--- config.mk ---
export PLATFORM = asap7
export DESIGN_NAME = bcd_clock_core
export DESIGN_NICKNAME = d
export VERILOG_FILES = /design/src/rtl/clock_pkg.sv /design/src/rtl/bcd_field_counter.sv /design/src/rtl/bcd_clock_core.sv
export SDC_FILE = /design/constraint.sdc
export NUM_CORES = 1
export LEC_CHECK = 0
export BUFFER_PORTS_ARGS = -buffer_cell BUFx2_ASAP7_75t_R
export CAP_MARGIN = 40
export CORE_UTILIZATION = 30
export CORNER = WC
export CTS_BUF_LIST = BUFx16f_ASAP7_75t_R
export CTS_CLUSTER_DIAMETER = 30
export DETAILED_ROUTE_END_ITERATION = 6
export PLACE_DENSITY = 0.56
export SKIP_CTS_REPAIR_TIMING = 1
export SYNTH_ARGS = -nofsm -noshare
export SYNTH_HDL_FRONTEND = slang
export SYNTH_SLANG_ARGS = --single-unit
export TNS_END_PERCENT = 5
--- constraint.sdc ---
# times in ps, capacitances in fF
create_clock -name clk -period 936 [get_ports clk]
set_clock_uncertainty 5 [all_clocks]
set_input_delay 140.4 -clock clk [delete_from_list [all_inputs] [get_ports clk]]
set_output_delay 140.4 -clock clk [all_outputs]
set_load 2 [all_outputs]
--- src/rtl/clock_pkg.sv ---
//------------------------------------------------------------------------------
// Module      : clock_pkg
// Description : Shared BCD types, constants and helpers for the time-of-day core.
// Revision    : 1.0 - initial release
//------------------------------------------------------------------------------
`default_nettype none

package clock_pkg;

  typedef logic [3:0] bcd_digit_t;
  typedef logic [7:0] bcd_field_t;

  typedef struct packed {
    bcd_field_t hh;
    bcd_field_t mm;
    bcd_field_t ss;
  } time_t;

  localparam bcd_field_t BCD_59 = 8'h59;
  localparam bcd_field_t BCD_23 = 8'h23;
  localparam bcd_field_t BCD_12 = 8'h12;

  // Valid BCD orders the same as binary, so a plain compare checks the range.
  function automatic logic bcd_valid(input bcd_field_t field, input bcd_field_t max);
    return (field[7:4] <= 4'd9) && (field[3:0] <= 4'd9) && (field <= max);
  endfunction

  function automatic bcd_field_t to_12h(input bcd_field_t hh);
    logic [4:0] bin;
    logic [4:0] b12;
    bin = 5'(hh[7:4]) * 5'd10 + 5'(hh[3:0]);
    b12 = bin - 5'd12;
    if (bin == 5'd0)
      return BCD_12;
    else if (bin > 5'd12)
      return (b12 >= 5'd10) ? {4'd1, 4'(b12 - 5'd10)} : {4'd0, 4'(b12)};
    else
      return hh;
  endfunction

endpackage

`default_nettype wire

--- src/rtl/bcd_field_counter.sv ---
//------------------------------------------------------------------------------
// Module      : bcd_field_counter
// Description : Two-digit BCD counter wrapping at MAX_BCD, with validated preload.
// Revision    : 1.0 - initial release
//------------------------------------------------------------------------------
`default_nettype none

module bcd_field_counter
  import clock_pkg::*;
#(
  parameter bcd_field_t MAX_BCD = BCD_59
) (
  input  logic       clk,
  input  logic       rst,
  input  logic       inc,
  input  logic       load,
  input  bcd_field_t load_val,
  output bcd_field_t value,
  output logic       at_max
);

  bcd_field_t value_q;
  bcd_field_t value_d;

  assign value  = value_q;
  assign at_max = (value_q == MAX_BCD);

  always_comb begin
    value_d = value_q;
    if (load) begin
      value_d = bcd_valid(load_val, MAX_BCD) ? load_val : 8'h00;
    end else if (inc) begin
      if (at_max)
        value_d = 8'h00;
      else if (value_q[3:0] == 4'd9)
        value_d = {value_q[7:4] + 4'd1, 4'd0};
      else
        value_d = {value_q[7:4], value_q[3:0] + 4'd1};
    end
  end

  always_ff @(posedge clk) begin
    if (rst)
      value_q <= 8'h00;
    else
      value_q <= value_d;
  end

endmodule

`default_nettype wire

--- src/rtl/bcd_clock_core.sv ---
//------------------------------------------------------------------------------
// Module      : bcd_clock_core
// Description : BCD HH:MM:SS time-of-day core with set buttons, preload,
//               12/24h display, seconds strobe and hourly chime pulse.
// Revision    : 1.0 - initial release
//------------------------------------------------------------------------------
`default_nettype none

module bcd_clock_core
  import clock_pkg::*;
#(
  parameter int CLK_HZ = 12000000,
  parameter int SET_HZ = 5,
  parameter int DIV_W  = 24
) (
  input  logic        clk,
  input  logic        rst,
  input  logic        en,
  input  logic [2:0]  set_n,
  input  logic        load,
  input  logic [23:0] load_time,
  input  logic        mode_12h,
  output logic [23:0] time_out,
  output logic        pm,
  output logic        sec_tick,
  output logic        hour_flag
);

  localparam int               SDIV_W    = (SET_HZ > 1) ? $clog2(SET_HZ) : 1;
  localparam logic [DIV_W-1:0] DIV_LAST  = DIV_W'(CLK_HZ / SET_HZ - 1);
  localparam logic [SDIV_W-1:0] SDIV_LAST = SDIV_W'(SET_HZ - 1);

  logic [DIV_W-1:0]  presc_q;
  logic [SDIV_W-1:0] sdiv_q;
  logic              set_tick;
  logic              adv_sec;
  logic              inc_ss, inc_mm, inc_hh;
  logic              ss_max, mm_max, hh_max;
  logic              sec_pend_q, hour_pend_q;
  time_t             now;
  time_t             load_t;
  logic [23:0]       time_out_q;
  logic              pm_q, sec_tick_q, hour_flag_q;

  assign load_t   = time_t'(load_time);
  assign set_tick = en && (presc_q == DIV_LAST);
  assign adv_sec  = set_tick && (sdiv_q == SDIV_LAST);

  // Natural carries look only at adv_sec, so a button-driven wrap never ripples up.
  assign inc_ss = adv_sec || (set_tick && !set_n[0]);
  assign inc_mm = (adv_sec && ss_max) || (set_tick && !set_n[1]);
  assign inc_hh = (adv_sec && ss_max && mm_max) || (set_tick && !set_n[2]);

  always_ff @(posedge clk) begin
    if (rst) begin
      presc_q <= '0;
      sdiv_q  <= '0;
    end else if (load) begin
      presc_q <= '0;
      sdiv_q  <= '0;
    end else if (en) begin
      presc_q <= set_tick ? '0 : presc_q + 1'b1;
      if (set_tick)
        sdiv_q <= (sdiv_q == SDIV_LAST) ? '0 : sdiv_q + 1'b1;
    end
  end

  bcd_field_counter #(.MAX_BCD(BCD_59)) u_ss (
    .clk(clk), .rst(rst), .inc(inc_ss), .load(load),
    .load_val(load_t.ss), .value(now.ss), .at_max(ss_max)
  );

  bcd_field_counter #(.MAX_BCD(BCD_59)) u_mm (
    .clk(clk), .rst(rst), .inc(inc_mm), .load(load),
    .load_val(load_t.mm), .value(now.mm), .at_max(mm_max)
  );

  bcd_field_counter #(.MAX_BCD(BCD_23)) u_hh (
    .clk(clk), .rst(rst), .inc(inc_hh), .load(load),
    .load_val(load_t.hh), .value(now.hh), .at_max(hh_max)
  );

  // Strobes are staged twice so they line up with the display register.
  always_ff @(posedge clk) begin
    if (rst) begin
      sec_pend_q  <= 1'b0;
      hour_pend_q <= 1'b0;
      time_out_q  <= 24'h0;
      pm_q        <= 1'b0;
      sec_tick_q  <= 1'b0;
      hour_flag_q <= 1'b0;
      if (mode_12h)
        time_out_q <= {BCD_12, 16'h0000};
    end else begin
      sec_pend_q  <= adv_sec && !load;
      hour_pend_q <= adv_sec && ss_max && mm_max && !load;
      time_out_q  <= {(mode_12h ? to_12h(now.hh) : now.hh), now.mm, now.ss};
      pm_q        <= (now.hh >= BCD_12);
      sec_tick_q  <= sec_pend_q;
      hour_flag_q <= hour_pend_q;
    end
  end

  assign time_out  = time_out_q;
  assign pm        = pm_q;
  assign sec_tick  = sec_tick_q;
  assign hour_flag = hour_flag_q;

  logic unused_ok;
  assign unused_ok = hh_max;

endmodule

`default_nettype wire

==> run_results.csv, run 1 <==
group,metric,value,unit
worst_setup_path,critPathLaunchType,"flip-flop",
worst_setup_path,crit_arrival,786,ps
status,status,"finished, final reports clean",
timing,setup_viol,0,
cts,root_buffer,"BUFx16f",
routing,wl_m4,86,um
timing,hold_viol,0,
power_and_ir_drop,power_switching_share,23.8,%
placement,place_inst,631,
run,cap_viol_max_count,0,
hold_path,hold_class,"flip-flop to flip-flop",
power_and_ir_drop,seqPwrFrac,44.7,%
timing,period_minus_slack,749,ps
worst_setup_path,cp-end-kind,"flip-flop",
synth,synth.most_common_cell,"DFFHQNx1",
power_and_ir_drop,p_leak,0.861,uW
timing,finalSetupTns,0,ps
floorplanning,io_pins,59,
worst_setup_path,regToRegStartpoint,"u_hh.value[4]$_SDFFE_PP0P_",
placement,hpwl,941,um
placement,placed_area,67.5,um^2
worst_setup_path,timing.rr.end,"time_out[18]$_SDFF_PP0_",
floorplanning,rows,53,
placement,io_buffers,58,
routing,vias,4473,
grt,grt_pass1_wl,1970,um
routing,ant_nets,0,
worst_setup_path,reg2reg_depth,10,
grt,overflow,0,
cts,cts_buffer_depth,2,
synth,netlist_instances,503,
synth,syn_nets,537,
synth,synthTopCellsByCount,"DFFHQNx1 (80), INVx1 (67), BUFx2 (36)",
layout,regArea,23.3,um^2
placement,routabilityCongestion,0.549,
timing,max-slew-margin-rel,21.2,%
worst_setup_path,cp.required,973,ps
routing,routed_wl,1260,um
layout,finalNetCount,570,
power_and_ir_drop,internal-power,145,uW
layout,multi_input_area,33.8,um^2
worst_setup_path,r2r_slack,187,ps
grt,grt_use_total,5.70,%
grt,grt_start_max_net_pins,23,
timing,slew_viol_final,0,
floorplanning,initial_core_util,30.5,%
routing,detail_route.iter0.violations,148,
power_and_ir_drop,power_switching,45.6,uW
synth,syn_area,62.9,um^2
synth,synth_area_leaders,"DFFHQNx1 (37%), NOR2x1 (4.7%), INVx1 (4.7%)",
floorplanning,dieHeight,16.5,um
cts,cts_sinks,80,
hold_path,hold_end,"hour_flag$_SDFF_PP0_",
routing,first_pass_iters,4,
layout,diodes,0,
synth,synth_top_area_cell,"DFFHQNx1",
hold_path,hold_depth,1,
cts,cts.clk_slew.worst_paths,15,ps
timing,finalCritPeriodShare,80.0,%
synth,ys_types,36,
power_and_ir_drop,irDropWorstVdd,0.00120,V
cts,cts_buffers,9,
power_and_ir_drop,clock_power_share,44.6,%
synth,synth-seq-cells,80,
layout,syn2layout_area_growth,12.5,%
layout,fillCellCount,966,
worst_setup_path,crit_type,"flip-flop to flip-flop",
timing,holdWs,66.7,ps
routing,wirelength_m2,498,um
synth,synth.top_cell.area_share,37.1,%
routing,drc_errors,0,
synth,avgSynthCellArea,0.125,um^2
routing,drt-wirelength-per-cell,1.95,um
layout,drive_gt1_share,30.2,%
floorplanning,die_x,16.5,um
cts,h-tree-depth,3,
routing,route.m3.wl,621,um
worst_setup_path,worstPathMaxFanout,12,
grt,grt_pass1_vias,4154,
synth,synthArstFlopShare,0,%
timing,rsz0062_at_grt,"false",
layout,fin_cells,646,
cts,cts_tree,"done",
routing,top_layer,"M5",
timing,fmax,1340,MHz
synth,synth_sequential_area_ratio,37.1,%
power_and_ir_drop,p_comb_share,10.6,%
hold_path,min-delay-start,"hour_pend_q$_SDFF_PP0_",
cts,worst_skew_pair.late_latency,67,ps
floorplanning,core_area,206,um^2
power_and_ir_drop,power_density,2710,mW/mm^2
synth,yosys_most_used_dff,"DFFHQNx1",
floorplanning,die_area,272,um^2
timing,worst_pin_slew,252,ps
routing,vias_per_cell,6.92,
synth,ys_warn_count,1,
layout,final_area,70.8,um^2
[flip-flops by register name, indices dropped and copies added, names as in the netlist]
signal and cells:
pm 1, time_out 24, hour_pend_q 1, hour_flag 1, sdiv_q 3, u_ss.value 8, presc_q 24, sec_pend_q 1
sec_tick 1, u_hh.value 8, u_mm.value 8
[power by group through the flow]
| stage | logic [uW] | registers [uW] | clock network, uW |
|---|---|---|---|
| after floorplan | 18.1 | 86.2 | 0 |
| after detailed placement | 20.3 | 87.8 | 0 |
| final | 20.4 | 85.8 | 85.5 |
| after CTS | 20.4 | 85.8 | 86.5 |
| after global placement | 20.1 | 87.8 | 0 |
| after global routing | 21.3 | 85.9 | 89.3 |
[per-layer routing]
layer | vias up | GRT usage, %
M1 | 1799 | -
M2 | 2360 | 12.4
M3 | 260 | 11.5
M4 | 54 | 1.56
M5 | 0 | 2.33
M6 | 0 | 0
M7 | - | 0
[area by class of cell]
cell class / instances / share of cell area, %
clock buffer: 9 / 4.08
sequential: 80 / 32.9
tap: 106 / 4.37
multi-input combinational: 318 / 47.8
timing repair buffer: 60 / 6.18
inverter: 67 / 4.14
clock inverter: 6 / 0.515
[how the worst max path moves through the flow]
| stage | start | slack (ps) | to |
|---|---|---|---|
| after floorplan | u_hh.value[4]$_SDFFE_PP0P_ | 255 | time_out[18]$_SDFF_PP0_ |
| after global placement | u_hh.value[4]$_SDFFE_PP0P_ | 202 | time_out[18]$_SDFF_PP0_ |
| after detailed placement | u_hh.value[4]$_SDFFE_PP0P_ | 191 | time_out[18]$_SDFF_PP0_ |
| after CTS | u_hh.value[4]$_SDFFE_PP0P_ | 192 | time_out[18]$_SDFF_PP0_ |
| after global routing | u_hh.value[4]$_SDFFE_PP0P_ | 158 | time_out[18]$_SDFF_PP0_ |
| final | u_hh.value[4]$_SDFFE_PP0P_ | 187 | time_out[18]$_SDFF_PP0_ |
[critical path, cell delays in order (launching register included)]
cell and delay, ps:
DFFHQNx1 143, NOR2x1 55, FAx1 41, INVx1 29, FAx1 165, INVx1 54
AND3x1 37, OR4x1 59, OA21x2 31, OR5x1 78, NAND3x1 26
[stage by stage]
step	setup slack (ps)	total power [uW]	util [%]
2_1_floorplan	255	104	-
3_3_place_gp	202	108	32.7
3_5_place_dp	191	108	32.7
4_1_cts	192	193	34.3
5_1_grt	158	197	34.3
6_report	187	192	34.3
[logic make-up (layout without fill, tap and decap cells)]
group / after synthesis / after routing / share of synthesized area (%)
adders and majority gates: 2 / 2 / 0.649
xor gates and xnor gates: 20 / 20 / 5.10
DFF: 80 / 80 / 37.1
and+or+nand+nor: 197 / 197 / 29.2
buffers and inverters: 105 / 142 / 9.20
AOI/OAI and AO/OA: 99 / 99 / 18.8
[placed cells by master, fill, tap and decap left out, drive strengths merged, types with 2 or more instances in the layout]
cell,n
OA31,3
INV,73
AND3,30
NOR2,34
AO21,19
AND4,9
AO221,8
OR2,10
OR5,14
NAND3,2
OR4,20
DFFHQN,80
OR3,28
XOR2,14
AOI21,4
AND2,22
AO22,4
AOI211,3
NAND2,26
OAI21,17
FA,2
AO32,11
AOI22,2
BUF,69
OA21,11
XNOR2,6
OA211,14
OA22,2
No activity file was read; power rests on OpenSTA's default activity.
==> run 2, diff against run 1 <==
==> constraint.sdc (replaced) <==
# times in ps, capacitances in fF
create_clock -name clk -period 720 [get_ports clk]
set_clock_uncertainty 5 [all_clocks]
set_input_delay 108 -clock clk [delete_from_list [all_inputs] [get_ports clk]]
set_output_delay 108 -clock clk [all_outputs]
set_load 2 [all_outputs]
==> run 2 against run 1 <==
Fmax increased by 8.9%. Flip-flop and latch count unchanged. Critical path depth unchanged. Via count increased by 0.85%. Wire length decreased by 0.24%. Clock-buffer cell count increased by 1. Worst setup slack got worse by 160 ps. Global-route usage about the same. Clock power increased by 40%. Register-to-register slack got worse by 160 ps. Power increased by 35%. Sequential share of layout area decreased by 0.36 points. Largest cell class unchanged. Largest power group is now clock.
==> run_results.csv, run 2 (same netlist as run 1, synthesis figures left out) <==
group,metric,value,unit
status,status,"finished, final reports clean",
worst_setup_path,crit_arrival,725,ps
routing,wl_m4,87,um
layout,syn2layout_area_growth,13.7,%
floorplanning,die_area,272,um^2
layout,finalNetCount,576,
cts,cts_tree,"done",
routing,routed_wl,1260,um
grt,grt_use_total,5.71,%
power_and_ir_drop,irDropWorstVdd,0.00146,V
placement,io_buffers,58,
layout,layout.cells.most_common,"DFFHQNx1",
grt,grt_pass1_wl,1990,um
worst_setup_path,worstPathMaxFanout,7,
cts,worst_skew_pair.late_latency,67,ps
routing,ant_nets,0,
placement,routabilityCongestion,0.575,
layout,fillCellCount,962,
cts,cts_sinks,80,
placement,placed_area,68.0,um^2
hold_path,hold_class,"flip-flop to flip-flop",
worst_setup_path,crit_type,"flip-flop to flip-flop",
grt,grt_pass1_vias,4261,
routing,detail_route.iter0.violations,110,
layout,final_area,71.6,um^2
timing,rsz0062_at_grt,"false",
routing,vias,4511,
placement,hpwl,942,um
timing,hold_viol,0,
floorplanning,io_pins,59,
run,cap_viol_max_count,0,
layout,diodes,0,
routing,drt-wirelength-per-cell,1.93,um
routing,route.m3.wl,632,um
timing,fmax,1450,MHz
cts,cts_buffer_depth,2,
worst_setup_path,cp.required,757,ps
routing,vias_per_cell,6.91,
routing,first_pass_iters,4,
timing,setup_viol,0,
grt,grt_start_max_net_pins,28,
floorplanning,rows,53,
floorplanning,die_x,16.5,um
timing,worst_pin_slew,253,ps
power_and_ir_drop,power_density,3610,mW/mm^2
floorplanning,initial_core_util,30.5,%
floorplanning,dieHeight,16.5,um
routing,drc_errors,0,
cts,cts_buffers,9,
cts,h-tree-depth,3,
timing,period_minus_slack,688,ps
timing,slew_viol_final,0,
cts,root_buffer,"BUFx16f",
routing,wirelength_m2,484,um
timing,finalSetupTns,0,ps
layout,drive_gt1_share,31.1,%
timing,max-slew-margin-rel,21.0,%
timing,finalCritPeriodShare,95.6,%
power_and_ir_drop,p_leak,0.877,uW
worst_setup_path,cp-end-kind,"flip-flop",
layout,layout_common_cells,"DFFHQNx1 (80), INVx1 (67), BUFx2 (66)",
cts,cts.clk_slew.worst_paths,16,ps
floorplanning,core_area,206,um^2
grt,overflow,0,
worst_setup_path,critPathLaunchType,"flip-flop",
run 2: worst paths after layout:
| kind | end | depth (start not counted) | slack, ps | from |
|---|---|---|---|---|
| max reg2reg | time_out[18]$_SDFF_PP0_ | 10 | 32 | u_hh.value[4]$_SDFFE_PP0P_ |
| min reg2reg | hour_flag$_SDFF_PP0_ | 1 | 65 | hour_pend_q$_SDFF_PP0_ |
| min | hour_flag$_SDFF_PP0_ | 1 | 65 | hour_pend_q$_SDFF_PP0_ |
| max | time_out[18]$_SDFF_PP0_ | 10 | 32 | u_hh.value[4]$_SDFFE_PP0P_ |
run 2: layout make-up:
type | count | area (um^2) | area share, %
Inverter | 67 | 2.93 | 4.09
Clock inverter | 6 | 0.394 | 0.550
Timing Repair Buffer | 66 | 4.81 | 6.72
Sequential cell | 80 | 23.3 | 32.6
Multi-Input combinational cell | 318 | 33.8 | 47.3
Clock buffer | 10 | 3.21 | 4.48
Tap cell | 106 | 3.09 | 4.32
run 2: power breakdown:
| group | internal (uW) | switching (uW) |
|---|---|---|
| Clock | 76.4 | 43.9 |
| Combinational | 12.8 | 13.9 |
| Sequential | 108 | 3.02 |
run 2: critical path, stage by stage (launching register included):
cell	delay [ps]
DFFHQNx1	102
NOR2x1	38
FAx1	37
INVx1	28
FAx1	163
INVx1	55
AND3x1	38
OR4x1	59
OA21x2	31
OR5x1	79
NAND3x1	27
run 2: through the flow:
| step | cells | utilization, % | total power [uW] | setup slack, ps | hold slack, ps |
|---|---|---|---|---|---|
| floorplan | 503 | - | 135 | 39.4 | 66.7 |
| finish | 653 | 34.7 | 258 | 32.0 | 65.2 |
| global route | 653 | 34.7 | 265 | 2.07 | 70.0 |
| CTS | 653 | 34.7 | 260 | 38.1 | 67.2 |
| detailed placement | 637 | 33.0 | 141 | 39.6 | 68.0 |
| global placement | 637 | 33.0 | 140 | 51.6 | 68.0 |
run 2: metal layers:
layer | track usage, % | up-vias | part of all wire (%)
M1 | - | 1812 | -
M3 | 11.8 | 236 | 50
M5 | 2.08 | 0 | 4.2
M4 | 1.57 | 56 | 6.9
M6 | 0 | 0 | 0
M2 | 12.4 | 2407 | 38
M7 | 0 | - | 0
==> run 3, diff against run 2 <==
--- a/config.mk
+++ b/config.mk
@@ -5,11 +5,12 @@
 export SDC_FILE = /design/constraint.sdc
 export NUM_CORES = 1
 export LEC_CHECK = 0
+export ABC_CLOCK_PERIOD_IN_PS = 720
 export BUFFER_PORTS_ARGS = -buffer_cell BUFx2_ASAP7_75t_R
 export CAP_MARGIN = 40
 export CORE_UTILIZATION = 30
 export CORNER = WC
-export CTS_BUF_LIST = BUFx16f_ASAP7_75t_R
+export CTS_BUF_LIST = BUFx4_ASAP7_75t_R BUFx8_ASAP7_75t_R
 export CTS_CLUSTER_DIAMETER = 30
 export DETAILED_ROUTE_END_ITERATION = 6
 export PLACE_DENSITY = 0.56
==> run 3 against run 2 <==
Cell count increased by 0.31%. Sequential share of layout area increased by 0.84 points. Combinational power rose by 1%. Sequential power barely moved. Critical path type unchanged. Largest power group is now sequential cells.
==> run_results.csv, run 3 (same netlist as run 1, synthesis figures left out) <==
group,metric,value,unit
worst_setup_path,cp_cell_sequence,"NOR2x1, FAx1, INVx1, AO21x1, OR4x1, OA21x2, OR5x1, NAND3x1",
timing,fmax,1670,MHz
timing,rsz0062_at_grt,"false",
floorplanning,die_x,16.5,um
cts,cts_tree,"done",
routing,vias,4536,
placement,routabilityCongestion,0.575,
routing,detail_route.iter0.violations,137,
cts,cts_buffer_depth,2,
worst_setup_path,path_depth,8,
worst_setup_path,critPathLaunchType,"flip-flop",
grt,grt_pass1_wl,1980,um
power_and_ir_drop,irDropWorstVdd,0.000692,V
worst_setup_path,slowest_delay,126,ps
layout,layout.cells.most_common,"DFFHQNx1",
layout,final_util,33.8,%
timing,max-slew-margin-rel,21.5,%
placement,hpwl,942,um
worst_setup_path,cp-end-kind,"flip-flop",
floorplanning,initial_core_util,30.5,%
layout,finalNetCount,578,
routing,drc_errors,0,
routing,routed_wl,1260,um
floorplanning,core_area,206,um^2
cts,root_buffer,"BUFx4",
timing,hold_viol,0,
timing,finalCritPeriodShare,83.3,%
cts,cts_sinks,80,
worst_setup_path,worstPathMaxFanout,5,
status,status,"finished, final reports clean",
grt,grt_pass1_vias,4248,
timing,finalSetupTns,0,ps
timing,period_minus_slack,600,ps
cts,cts.clk_slew.worst_paths,39,ps
layout,layout_common_cells,"DFFHQNx1 (80), INVx1 (67), BUFx2 (67)",
routing,vias_per_cell,6.93,
worst_setup_path,crit_arrival,667,ps
layout,drive_gt1_share,31.3,%
placement,place_ws,39.6,ps
grt,grt_start_max_net_pins,28,
worst_setup_path,crit_family,"simple AND/OR/NAND/NOR gates",
timing,slew_viol_final,0,
cts,cts_buffers,9,
grt,grt_use_total,5.68,%
grt,overflow,0,
layout,diodes,0,
routing,drt-wirelength-per-cell,1.92,um
cts,h-tree-depth,3,
placement,io_buffers,58,
worst_setup_path,cp.required,787,ps
worst_setup_path,reg2reg_depth,8,
timing,setup_viol,0,
cts,worst_skew_pair.late_latency,96,ps
hold_path,hold_depth,2,
floorplanning,die_area,272,um^2
timing,setup_slack,120,ps
power_and_ir_drop,power_density,2870,mW/mm^2
floorplanning,io_pins,59,
worst_setup_path,crit_type,"flip-flop to flip-flop",
timing,holdWs,41.6,ps
power_and_ir_drop,power.total,200,uW
run,cap_viol_max_count,0,
layout,syn2layout_area_growth,10.9,%
routing,ant_nets,0,
hold_path,hold_class,"input pin to flip-flop",
power_and_ir_drop,p_leak,0.830,uW
floorplanning,dieHeight,16.5,um
floorplanning,rows,53,
routing,first_pass_iters,4,
timing,worst_pin_slew,251,ps
worst_setup_path,critPathSlowestCell,"FAx1",
worst_setup_path,critPathBufInv,1,
==> run 3: cell types whose count changed in the layout (fill, tap and decap cells not counted), sizes merged <==
cell / previous run / this run
BUF: 76 / 79
INV: 73 / 72
==> run 3: stage by stage <==
stage | std cells | instance area [um^2]
after global routing | 655 | 69.8
final | 655 | 69.8
after detailed placement | 637 | 68.0
after floorplan | 503 | 62.9
after CTS | 653 | 69.6
after global placement | 637 | 68.0
==> run 3: per-layer routing <==
metal  GRT usage [%]  routed length [um]  vias up
M7                 0                   0        -
M1                 -                   -     1816
M4              1.53                  89       62
M5              2.14                  54        0
M3              11.6                 624      247
M2              12.4                 488     2411
M6                 0                   0        0
==> run 3: final cells by class <==
type	count	area (um^2)
Fill cell	975	137
Multi-Input combinational cell	318	33.8
Clock buffer	11	1.27
Clock inverter	5	0.365
Sequential cell	80	23.3
Timing Repair Buffer	68	4.97
Tap cell	106	3.09
Inverter	67	2.93
==> run 3: power breakdown <==
part / internal [uW] / total [uW] / switching, uW
logic: 13.1 / 27.6 / 14.0
registers: 106 / 109 / 3.02
clock network: 27.1 / 63.6 / 36.5
total: 146 / 200 / 53.5
==> run 3: path summary, 6_finish.rpt <==
kind                            slack, ps                       to                       start
worst max register to register        120  time_out[18]$_SDFF_PP0_  u_hh.value[4]$_SDFFE_PP0P_
worst min-delay path                   42  presc_q[0]$_SDFFE_PP0P_                          en
worst min register to register         65     hour_flag$_SDFF_PP0_      hour_pend_q$_SDFF_PP0_
worst max-delay path                  120  time_out[18]$_SDFF_PP0_  u_hh.value[4]$_SDFFE_PP0P_
